===== config.mk =====
export PLATFORM = asap7
export DESIGN_NAME = digit_serial_adder_flat
export DESIGN_NICKNAME = d
export VERILOG_FILES = /design/src/rtl/digit_serial_adder_if.sv /design/src/rtl/digit_serial_adder.sv /design/src/flat_wrapper.sv
export SDC_FILE = /design/constraint.sdc
export NUM_CORES = 1
export LEC_CHECK = 0
export BUFFER_PORTS_ARGS = -buffer_cell BUFx2_ASAP7_75t_R
export CORE_UTILIZATION = 57
export CORNER = BC
export CTS_BUF_LIST = BUFx4_ASAP7_75t_R BUFx8_ASAP7_75t_R BUFx16f_ASAP7_75t_R
export DETAILED_ROUTE_END_ITERATION = 12
export PLACE_DENSITY = 0.86
export SLEW_MARGIN = 30
export SYNTH_ARGS = -nofsm -noshare
export SYNTH_HDL_FRONTEND = slang
export SYNTH_SLANG_ARGS = --single-unit

===== constraint.sdc =====
# times in ps, capacitances in fF
create_clock -name clk -period 418 [get_ports clk]
set_clock_uncertainty 20 [all_clocks]
set_input_delay 20.9 -clock clk [delete_from_list [all_inputs] [get_ports clk]]
set_output_delay 20.9 -clock clk [all_outputs]
set_load 10 [all_outputs]

===== src/rtl/digit_serial_adder_if.sv =====
// ---------------------------------------------------------------------------
// digit_serial_adder_if
//   Operand and result channels of the digit-serial adder/subtractor.
//   Both channels use valid/ready: a transfer happens on a rising clock edge
//   where valid and ready are both high. The sender holds valid and its payload
//   until that edge. The receiver may raise or lower ready independently of
//   valid.
//
//   Operand channel (producer -> adder) : in_valid, in_ready, a, b, cin, sub
//   Result channel  (adder -> consumer) : out_valid, out_ready, sum,
//                                         carry_out, overflow
//
//   master : producer/consumer side (drives operands, accepts results)
//   slave  : adder side
// ---------------------------------------------------------------------------
interface digit_serial_adder_if #(
  parameter int WIDTH = 16
);
  logic             in_valid;
  logic             in_ready;
  logic [WIDTH-1:0] a;
  logic [WIDTH-1:0] b;
  logic             cin;
  logic             sub;
  logic             out_valid;
  logic             out_ready;
  logic [WIDTH-1:0] sum;
  logic             carry_out;
  logic             overflow;

  modport master (
    output in_valid, a, b, cin, sub, out_ready,
    input  in_ready, out_valid, sum, carry_out, overflow
  );

  modport slave (
    input  in_valid, a, b, cin, sub, out_ready,
    output in_ready, out_valid, sum, carry_out, overflow
  );
endinterface


===== src/rtl/digit_serial_adder.sv =====
// ---------------------------------------------------------------------------
// digit_serial_adder
//   Multi-cycle adder/subtractor. A WIDTH-bit operand pair is added DIGIT bits
//   per clock, least significant digit first, with the carry held in a
//   register between digits. WIDTH must be an integer multiple of DIGIT.
//
//   Ports
//     clk        rising-edge clock
//     rst_n      asynchronous active-low reset
//     bus        digit_serial_adder_if.slave (operand and result channels)
//     state_dbg  current FSM state (0 IDLE, 1 RUN, 2 DONE)
//
//   Operation
//     IDLE : in_ready high. An accepted operand pair is captured with B
//            inverted and carry preset to 1 for subtraction (a + ~b + 1).
//     RUN  : one digit per cycle; the last digit also produces carry_out and
//            overflow. out_valid rises NDIG cycles after the accepting edge.
//     DONE : out_valid high, result stable until out_ready, then IDLE.
//   Sum digits not yet reached during RUN keep the previous result.
// ---------------------------------------------------------------------------
module digit_serial_adder #(
  parameter int WIDTH = 16,
  parameter int DIGIT = 4
) (
  input  logic                  clk,
  input  logic                  rst_n,
  digit_serial_adder_if.slave   bus,
  output logic [1:0]            state_dbg
);

  localparam int NDIG = WIDTH / DIGIT;
  localparam int CW   = (NDIG > 1) ? $clog2(NDIG) : 1;
  localparam logic [CW-1:0] LAST = CW'(NDIG - 1);

  typedef enum logic [1:0] {
    S_IDLE = 2'd0,
    S_RUN  = 2'd1,
    S_DONE = 2'd2
  } state_e;

  state_e           state_q, state_d;
  logic [CW-1:0]    cnt_q, cnt_d;
  logic             carry_q, carry_d;
  logic [WIDTH-1:0] a_q, a_d;
  logic [WIDTH-1:0] b_q, b_d;      // already inverted for subtraction
  logic [WIDTH-1:0] sum_q, sum_d;
  logic             cout_q, cout_d;
  logic             ovf_q, ovf_d;

  logic [DIGIT-1:0] a_dig;
  logic [DIGIT-1:0] b_dig;
  logic [DIGIT:0]   dig_full;
  logic             msb_cin;

  // Digit slice: operand digit selected by the counter, then one DIGIT-bit add.
  always_comb begin
    a_dig = '0;
    b_dig = '0;
    for (int i = 0; i < NDIG; i++) begin
      if (cnt_q == CW'(i)) begin
        a_dig = a_q[i*DIGIT +: DIGIT];
        b_dig = b_q[i*DIGIT +: DIGIT];
      end
    end
    dig_full = {1'b0, a_dig} + {1'b0, b_dig} + {{DIGIT{1'b0}}, carry_q};
    // Carry into the top bit of the digit, recovered from the sum bit.
    msb_cin  = a_dig[DIGIT-1] ^ b_dig[DIGIT-1] ^ dig_full[DIGIT-1];
  end

  always_comb begin
    state_d = state_q;
    cnt_d   = cnt_q;
    carry_d = carry_q;
    a_d     = a_q;
    b_d     = b_q;
    sum_d   = sum_q;
    cout_d  = cout_q;
    ovf_d   = ovf_q;

    case (state_q)
      S_IDLE: begin
        if (bus.in_valid) begin
          a_d     = bus.a;
          b_d     = bus.sub ? ~bus.b : bus.b;
          carry_d = bus.sub ? 1'b1 : bus.cin;
          cnt_d   = '0;
          state_d = S_RUN;
        end
      end
      S_RUN: begin
        for (int i = 0; i < NDIG; i++) begin
          if (cnt_q == CW'(i)) begin
            sum_d[i*DIGIT +: DIGIT] = dig_full[DIGIT-1:0];
          end
        end
        carry_d = dig_full[DIGIT];
        if (cnt_q == LAST) begin
          cout_d  = dig_full[DIGIT];
          ovf_d   = msb_cin ^ dig_full[DIGIT];
          state_d = S_DONE;
        end else begin
          cnt_d = cnt_q + CW'(1);
        end
      end
      S_DONE: begin
        if (bus.out_ready) begin
          state_d = S_IDLE;
        end
      end
      default: begin
        state_d = S_IDLE;
      end
    endcase
  end

  always_ff @(posedge clk or negedge rst_n) begin
    if (!rst_n) begin
      state_q <= S_IDLE;
      cnt_q   <= '0;
      carry_q <= 1'b0;
      a_q     <= '0;
      b_q     <= '0;
      sum_q   <= '0;
      cout_q  <= 1'b0;
      ovf_q   <= 1'b0;
    end else begin
      state_q <= state_d;
      cnt_q   <= cnt_d;
      carry_q <= carry_d;
      a_q     <= a_d;
      b_q     <= b_d;
      sum_q   <= sum_d;
      cout_q  <= cout_d;
      ovf_q   <= ovf_d;
    end
  end

  // Handshake outputs decode straight from the state register, so reset
  // drives them to their idle values without waiting for a clock.
  assign bus.in_ready  = (state_q == S_IDLE);
  assign bus.out_valid = (state_q == S_DONE);
  assign bus.sum       = sum_q;
  assign bus.carry_out = cout_q;
  assign bus.overflow  = ovf_q;
  assign state_dbg     = state_q;

endmodule


===== src/flat_wrapper.sv =====
// flat-port wrapper written by rule: the top's interface ports become plain ports
module digit_serial_adder_flat 
#(
  parameter int WIDTH = 16,
  parameter int DIGIT = 4
)
  (clk, rst_n, state_dbg, bus_in_valid, bus_a, bus_b, bus_cin, bus_sub, bus_out_ready, bus_in_ready, bus_out_valid, bus_sum, bus_carry_out, bus_overflow);
  digit_serial_adder_if #(.WIDTH(WIDTH)) bus_i ();
  input  logic clk;
  input  logic rst_n;
  output logic [1:0] state_dbg;
  input wire logic [$bits(bus_i.in_valid)-1:0] bus_in_valid;
  input wire logic [$bits(bus_i.a)-1:0] bus_a;
  input wire logic [$bits(bus_i.b)-1:0] bus_b;
  input wire logic [$bits(bus_i.cin)-1:0] bus_cin;
  input wire logic [$bits(bus_i.sub)-1:0] bus_sub;
  input wire logic [$bits(bus_i.out_ready)-1:0] bus_out_ready;
  output wire logic [$bits(bus_i.in_ready)-1:0] bus_in_ready;
  output wire logic [$bits(bus_i.out_valid)-1:0] bus_out_valid;
  output wire logic [$bits(bus_i.sum)-1:0] bus_sum;
  output wire logic [$bits(bus_i.carry_out)-1:0] bus_carry_out;
  output wire logic [$bits(bus_i.overflow)-1:0] bus_overflow;
  assign bus_i.in_valid = bus_in_valid;
  assign bus_i.a = bus_a;
  assign bus_i.b = bus_b;
  assign bus_i.cin = bus_cin;
  assign bus_i.sub = bus_sub;
  assign bus_i.out_ready = bus_out_ready;
  assign bus_in_ready = bus_i.in_ready;
  assign bus_out_valid = bus_i.out_valid;
  assign bus_sum = bus_i.sum;
  assign bus_carry_out = bus_i.carry_out;
  assign bus_overflow = bus_i.overflow;
  digit_serial_adder #(.WIDTH(WIDTH), .DIGIT(DIGIT)) u_core (.clk(clk), .rst_n(rst_n), .bus(bus_i), .state_dbg(state_dbg));
endmodule

==> run metrics, run 1 <==
Avg Synthesized Cell Area 0.142 um2; drt total wl 894 um; FMAX 2900 MHz; Pins Over Slew Limit 0; die width 10.9 um; total track usage 0.0965; Worst-Margin Slew 183 ps; synthesis-stage register bit count 55; Gate power share 0.636; WL M4 90 um; status complete, no violations; Worst setup SP type flip-flop; Area Growth Syn to Fin 29.5%; Net Switching 0.000667 W; Util after Layout 0.763; delay-heaviest family, CP flip-flops; Detail Route Antenna Nets 0; Flop pwr share 0.297; # IOs 60; Critical Path, Cell by Cell BUFx3 -> NAND2x1 -> OA211x2 -> AO21x1 -> FAx1 -> INVx1 -> OA21x2 -> OR4x1 -> AND2x2 -> AO221x2; Main synth FF type DFFASRHQNx1; Initial DRC Count 104; RSZ-0062 raised after global routing false; ys async rst share 1.00; clock sink total 55; Tmin final 345 ps; DR WL M3 469 um; CP bufs+invs 2; DRT Pass-1 Iters 4; GP Congestion 0.552; synthesized cell area 44.8 um2; worst vdd rail ir drop 7200 uV; Die H 10.9 um; global-route wire length before repair 1490 um; DRT M2 WL 296 um; Ys Warns 1; number of gates resized after cts 0; Clock Power Share 0.068; Worst Setup End Kind flip-flop; Synth Instances 316; Power Total 0.00148 W; largest net degree at the start of global routing 56; total gr overflow 0; dpl hpwl 600 um; arrival time of the worst setup path 366 ps; wire per inst 1.60 um; later-pin clock latency in the skew report 45 ps; Sw Ratio 0.450; Cell Rows 32; Critical Path Max Stage Delay 88 ps; fill count 350; via/cell ratio 5.89; crit share post-route 0.826; htree depth 2; MaxCap Viol Count 0; most frequent cells in the layout BUFx2 (137), DFFASRHQNx1 (55), TIEHIx1 (55); CTS Buf Count 5; Fin. Hold Viols 0; Clock Path Buffers 2; CP Class reg -> reg; sequential share of the synthesized area 0.465; IO buf count 59; placeable core region 76.0 um2; Fin Setup TNS 0 ps; slowest stage cell on the critical path DFFASRHQNx1; clock root cell BUFx4; Vias 3,301; Post-layout nets 536; worst-case reg-to-reg path depth 10; final number of setup-violating endpoints 0; CTS clk-pin slew, worst paths 22 ps; most common cell after layout, fill and taps aside BUFx2; starting density of the core 0.589; CP Max Fanout 19; Worst Hold Class in -> async; Max-slew headroom 0.428; P_int 0.000816 W; WHS 1.63 ps; Die Area 118 um2; leak pwr 29.0 nW; vias in the first global route 3,141; CP required 439 ps; DRC Markers 0; CTS tree done; WP depth 10; Ant. Diodes 0; fraction of layout cells with a size suffix above 1 0.474; Pwr Density 25,500 nW/um2; distinct cell type count after synthesis 26
routing by layer:
| layer | track usage | part of all wire |
|---|---|---|
| M2 | 0.201 | 0.33 |
| M3 | 0.205 | 0.52 |
| M4 | 0.0304 | 0.10 |
| M5 | 0.0340 | 0.041 |
| M6 | 0 | 0 |
| M7 | 0 | 0 |
cells in the mapped netlist (4+ instances only):
| library cell | instances | area share |
|---|---|---|
| BUFx2 | 17 | 0.028 |
| INVx1 | 45 | 0.044 |
| NOR2x1 | 19 | 0.037 |
| OR3x1 | 4 | 0.0078 |
| DFFASRHQNx1 | 55 | 0.47 |
| OA211x2 | 13 | 0.034 |
| AO21x1 | 27 | 0.053 |
| OA21x2 | 39 | 0.089 |
| AND2x2 | 12 | 0.023 |
| XOR2x2 | 8 | 0.029 |
| NAND2x1 | 46 | 0.090 |
| XNOR2x2 | 10 | 0.036 |
cell families after synthesis:
group	after synthesis	synth area share
other cells	1	0.000976
fa+ha+maj	3	0.0137
compound gates	86	0.199
buf+inv	67	0.0885
flops	55	0.465
xor+xnor	18	0.0644
simple gates	86	0.168
flip-flops by register name (all words and copies together), names as in the netlist:
name and count:
u_core.bus.carry_out 1, u_core.b_q 16, u_core.cnt_q 2, u_core.bus.sum 16, u_core.a_q 16, u_core.carry_q 1
u_core.bus.overflow 1, u_core.state_dbg 2
worst register-to-register path: cells and delay by family, from the launching register on:
kind,cells,stage delay [ps]
flops,1,88
compound gates,4,87
simple gates,3,62
buf+inv,2,55
fa+ha+maj,1,30
power by group through the flow:
stage | sequential, W | combinational, W | clock (W)
after floorplan | 0.000415 | 0.000847 | 0
after global placement | 0.000445 | 0.000890 | 0
after detailed placement | 0.000446 | 0.000905 | 0
after CTS | 0.000439 | 0.000939 | 0.000102
after global routing | 0.000446 | 0.000977 | 0.000106
final | 0.000440 | 0.000942 | 0.000101
per-stage QoR:
stage	setup slack [ps]	area [um2]	instances
6_report	72.9	58.0	560
5_1_grt	63.6	58.0	560
4_1_cts	74.6	58.0	560
3_5_place_dp	77.7	51.6	474
3_3_place_gp	85.1	51.6	474
2_1_floorplan	63.4	47.2	370
cell type report:
type | instances | area (um2) | area share
Clock buffer | 7 | 0.714 | 0.0123
Tap cell | 64 | 1.87 | 0.0322
Clock inverter | 1 | 0.0583 | 0.00101
Tie cell | 55 | 2.41 | 0.0415
Multi-Input combinational cell | 193 | 19.9 | 0.344
Sequential cell | 55 | 20.8 | 0.359
Inverter | 46 | 2.03 | 0.0349
Timing Repair Buffer | 139 | 10.2 | 0.175
what timing repair did:
| item | CTS | global route |
|---|---|---|
| hold buffers | 78 | 0 |
| hold endpoints to repair | 92 | 0 |
| setup endpoints to repair | 0 | 0 |
| setup buffers | 0 | 0 |
path summary, 6_finish.rpt:
path	start	end	slack (ps)
worst max-delay path	u_core.cnt_q[1]$_DFFE_PN0P_	u_core.carry_q$_DFFE_PN0P_	73
worst min-delay path	rst_n	u_core.bus.sum[1]$_DFFE_PN0P_	2
worst max register to register	u_core.cnt_q[1]$_DFFE_PN0P_	u_core.carry_q$_DFFE_PN0P_	73
worst min register to register	u_core.bus.sum[8]$_DFFE_PN0P_	u_core.bus.sum[8]$_DFFE_PN0P_	28
max in group asynchronous	rst_n	u_core.a_q[12]$_DFFE_PN0P_	339
min in group clk	bus_a[3]	u_core.a_q[3]$_DFFE_PN0P_	2
No activity file was read; power rests on OpenSTA's default activity.
==> inputs of run 2 (changes only) <==
--- a/config.mk
+++ b/config.mk
@@ -5,12 +5,13 @@
 export SDC_FILE = /design/constraint.sdc
 export NUM_CORES = 1
 export LEC_CHECK = 0
+export ABC_AREA = 1
 export BUFFER_PORTS_ARGS = -buffer_cell BUFx2_ASAP7_75t_R
-export CORE_UTILIZATION = 57
+export CORE_UTILIZATION = 51
 export CORNER = BC
 export CTS_BUF_LIST = BUFx4_ASAP7_75t_R BUFx8_ASAP7_75t_R BUFx16f_ASAP7_75t_R
 export DETAILED_ROUTE_END_ITERATION = 12
-export PLACE_DENSITY = 0.86
+export PLACE_DENSITY = 0.82
 export SLEW_MARGIN = 30
 export SYNTH_ARGS = -nofsm -noshare
 export SYNTH_HDL_FRONTEND = slang
==> constraint.sdc (replaced) <==
# times in ps, capacitances in fF
create_clock -name clk -period 300 [get_ports clk]
set_clock_uncertainty 20 [all_clocks]
set_input_delay 15 -clock clk [delete_from_list [all_inputs] [get_ports clk]]
set_output_delay 15 -clock clk [all_outputs]
set_load 10 [all_outputs]
==> run metrics, run 2 <==
status finished, violations left; violated checks negative setup slack; most common cell in the netlist DFFASRHQNx1; hold path depth 5; MaxCap Viol Count 0 (unchanged); Vias 3,564 (+8.0%); via/cell ratio 5.62 (-4.6%); vias in the first global route 3,437 (+9.4%); Fin. Hold Viols 0 (unchanged); RSZ-0062 raised after global routing true; Max-slew headroom 0.430 (+0.00238); R2R Setup Slk -10 ps (-83 ps); ys async rst share 1.00 (unchanged); reg-to-reg critical path endpoint u_core.bus.sum[6]$_DFFE_PN0P_; Main synth FF type DFFASRHQNx1; crit share post-route 1.03 (+0.209); CP required 312 ps (-127 ps); most common cell after layout, fill and taps aside BUFx2; CTS Buf Count 5 (unchanged); DRC Markers 0 (unchanged); Die H 11.4 um (+5.2%); Initial DRC Count 106 (+1.9%); Die Area 131 um2 (+11%); CP bufs+invs 5 (+3); P_int 0.00118 W (+45%); Worst Hold Launch bus_b[13]; Commonest cells post-synth DFFASRHQNx1 (55), INVx1 (50), NOR2x1 (50), AO21x1 (48), XOR2x2 (17); dpl hpwl 617 um (+2.8%); Area Growth Syn to Fin 41.7%; global-route wire length before repair 1570 um (+5.2%); sequential share of the synthesized area 0.460 (-0.00568); clock sink total 55 (unchanged); Pwr Density 35,400 nW/um2 (+38%); CP Max Fanout 6 (-13); die width 11.4 um (+5.2%); clock root cell BUFx4; final instance area 64.3 um2 (+11%); # IOs 60 (unchanged); wire per inst 1.51 um (-5.2%); Synth top area share 0.460 (-0.00568); hold endpoint u_core.b_q[13]$_DFFE_PN0P_; CTS tree done; DRT Pass-1 Iters 4 (unchanged); final number of setup-violating endpoints 3 (+3); distinct cell type count after synthesis 28 (+7.7%); synthesis-stage register bit count 55 (unchanged); Net Switching 0.00109 W (+64%); pre-CTS WS -8.96 ps (-86.7 ps); fill count 433 (+24%); worst vdd rail ir drop 12,800 uV (+78%); total track usage 0.0907 (-0.00586); Post-DP Area 54.9 um2 (+6.4%); most frequent cells in the layout BUFx2 (174), DFFASRHQNx1 (55), TIEHIx1 (55); Worst Hold Class in -> reg; Avg Synthesized Cell Area 0.142 um2 (about the same); Tmin final 310 ps (-34.7 ps); Detail Route Antenna Nets 0 (unchanged); Worst-Margin Slew 182 ps (-0.760 ps); Worst setup SP type flip-flop; Synth Instances 320 (+1.3%); Cell Rows 34 (+6.3%); placeable core region 86.3 um2 (+13%); Flop pwr share 0.255 (-0.042); htree depth 2 (unchanged); Clock Power Share 0.061 (-0.007); Critical Path, Cell by Cell BUFx6f -> INVx5 -> NAND2x1 -> INVx2 -> AO221x1 -> FAx1 -> INVx1 -> FAx1 -> FAx1 -> BUFx3 -> AND3x1 -> AO21x1; leak pwr 31.7 nW (+9.4%); starting density of the core 0.526 (-0.0633); later-pin clock latency in the skew report 45 ps (about the same); largest net degree at the start of global routing 56 (unchanged); delay-heaviest family, CP adder cells; CP most frequent cell FAx1; Worst Setup Slack, final -10.4 ps (-83.3 ps); Clock Path Buffers 2 (unchanged); Critical Path Max Stage Delay 49 ps (-39 ps); synthesized cell area 45.4 um2 (+1.2%); Pins Over Slew Limit 0 (unchanged); Worst Setup End Kind flip-flop; drt total wl 960 um (+7.4%); Gate power share 0.684 (+0.048); Post-layout nets 606 (+13%); fraction of layout cells with a size suffix above 1 0.447 (-0.0268); arrival time of the worst setup path 323 ps (-43 ps); slowest stage cell on the critical path DFFASRHQNx1; total gr overflow 0 (unchanged); Ys Warns 1 (unchanged); IO buf count 59 (unchanged); FMAX 3220 MHz (+11%); Sw Ratio 0.481 (+0.0312); CP Class reg -> reg; worst-case reg-to-reg path depth 12 (+2); CTS clk-pin slew, worst paths 24 ps (+2 ps); top cells by area, synth DFFASRHQNx1 (46%), NOR2x1 (9.6%), AO21x1 (9.3%), XOR2x2 (6.0%), INVx1 (4.8%); GP Congestion 0.542 (-1.8%); Synth area leader DFFASRHQNx1; RR Startpoint u_core.cnt_q[1]$_DFFE_PN0P_; Ant. Diodes 0 (unchanged)
-- run 2: changes by cell type in the layout (fill, tap and decap cells not counted), moves of 13 or more --
cell	before	now
AO21x1	27	48
BUFx2	137	174
BUFx3	2	19
NAND2x1	46	12
NOR2x1	19	50
OA211x2	13	0
OA21x2	39	7
-- run 2: cell type report --
class	instances	area, um2	area share
sequential	55	20.8	0.324
multi-input combinational	197	20.8	0.324
timing repair buffer	197	14.9	0.232
inverter	54	2.49	0.0388
tie	55	2.41	0.0374
tap	68	1.98	0.0309
clock buffer	6	0.612	0.00953
clock inverter	2	0.146	0.00227
-- run 2: tightest hold or removal path: stages --
cell,delay [ps]
BUFx2,10
BUFx2,11
BUFx2,12
XOR2x2,18
AO21x1,13
-- run 2: power groups by stage --
| stage | clock, W | sequential [W] | combinational, W |
|---|---|---|---|
| floorplan | 0 | 0.000574 | 0.00119 |
| global placement | 0 | 0.000584 | 0.00141 |
| detailed placement | 0 | 0.000587 | 0.00143 |
| CTS | 0.000140 | 0.000578 | 0.00155 |
| global route | 0.000146 | 0.000586 | 0.00162 |
| finish | 0.000139 | 0.000579 | 0.00155 |
-- run 2: worst max-delay path by stage --
stage	startpoint	to	slack, ps	cells past startpoint
2_1_floorplan	u_core.cnt_q[0]$_DFFE_PN0P_	u_core.bus.sum[10]$_DFFE_PN0P_	-17	11
3_3_place_gp	u_core.cnt_q[1]$_DFFE_PN0P_	u_core.bus.sum[6]$_DFFE_PN0P_	-3	10
3_5_place_dp	u_core.cnt_q[1]$_DFFE_PN0P_	u_core.bus.sum[14]$_DFFE_PN0P_	-9	10
4_1_cts	u_core.cnt_q[1]$_DFFE_PN0P_	u_core.bus.sum[14]$_DFFE_PN0P_	-10	13
5_1_grt	u_core.cnt_q[1]$_DFFE_PN0P_	u_core.bus.sum[6]$_DFFE_PN0P_	-22	12
6_report	u_core.cnt_q[1]$_DFFE_PN0P_	u_core.bus.sum[6]$_DFFE_PN0P_	-10	12
-- run 2: repair_timing --
item                                    4_1_cts  5_1_grt
gates resized for setup                       1        0
pin swaps                                     2        0
endpoints found under the setup margin        4        5
hold buffers                                104       11
hold endpoints to repair                     89       11
setup buffers                                 1        1
-- run 2: kinds of logic (layout without fill, tap and decap cells) --
logic type | after synthesis | count (layout) | synth area share
fa+ha+maj | 3 | 3 | 0.0135
compound gates | 87 | 87 | 0.196
buf+inv | 67 | 259 | 0.0826
xor+xnor | 17 | 17 | 0.0601
flops | 55 | 55 | 0.460
other cells | 1 | 55 | 0.000964
simple gates | 90 | 90 | 0.187
-- run 2: layer usage --
metal  up-vias  routed length (um)  part of all wire  global-route usage
M7           -                   0                 0                   0
M6           0                   0                 0                   0
M5           0                  28             0.029              0.0239
M4          32                  67             0.070              0.0219
M3         186                 534              0.56               0.204
M2        1915                 329              0.34               0.190
M1        1431                   -                 -                   -
-- run 2: stage by stage --
| step | std cells | power, W | utilization | setup TNS (ps) | hold slack [ps] |
|---|---|---|---|---|---|
| after detailed placement | 509 | 0.00201 | 0.636 | -26.2 | 9.83 |
| final | 634 | 0.00227 | 0.745 | -30.6 | 0.0589 |
| after global routing | 634 | 0.00235 | 0.745 | -77.2 | 0.433 |
| after floorplan | 374 | 0.00177 | - | -59.5 | -21.9 |
| after CTS | 622 | 0.00226 | 0.735 | -27.9 | -4.16 |
| after global placement | 509 | 0.00199 | 0.636 | -7.62 | 9.74 |
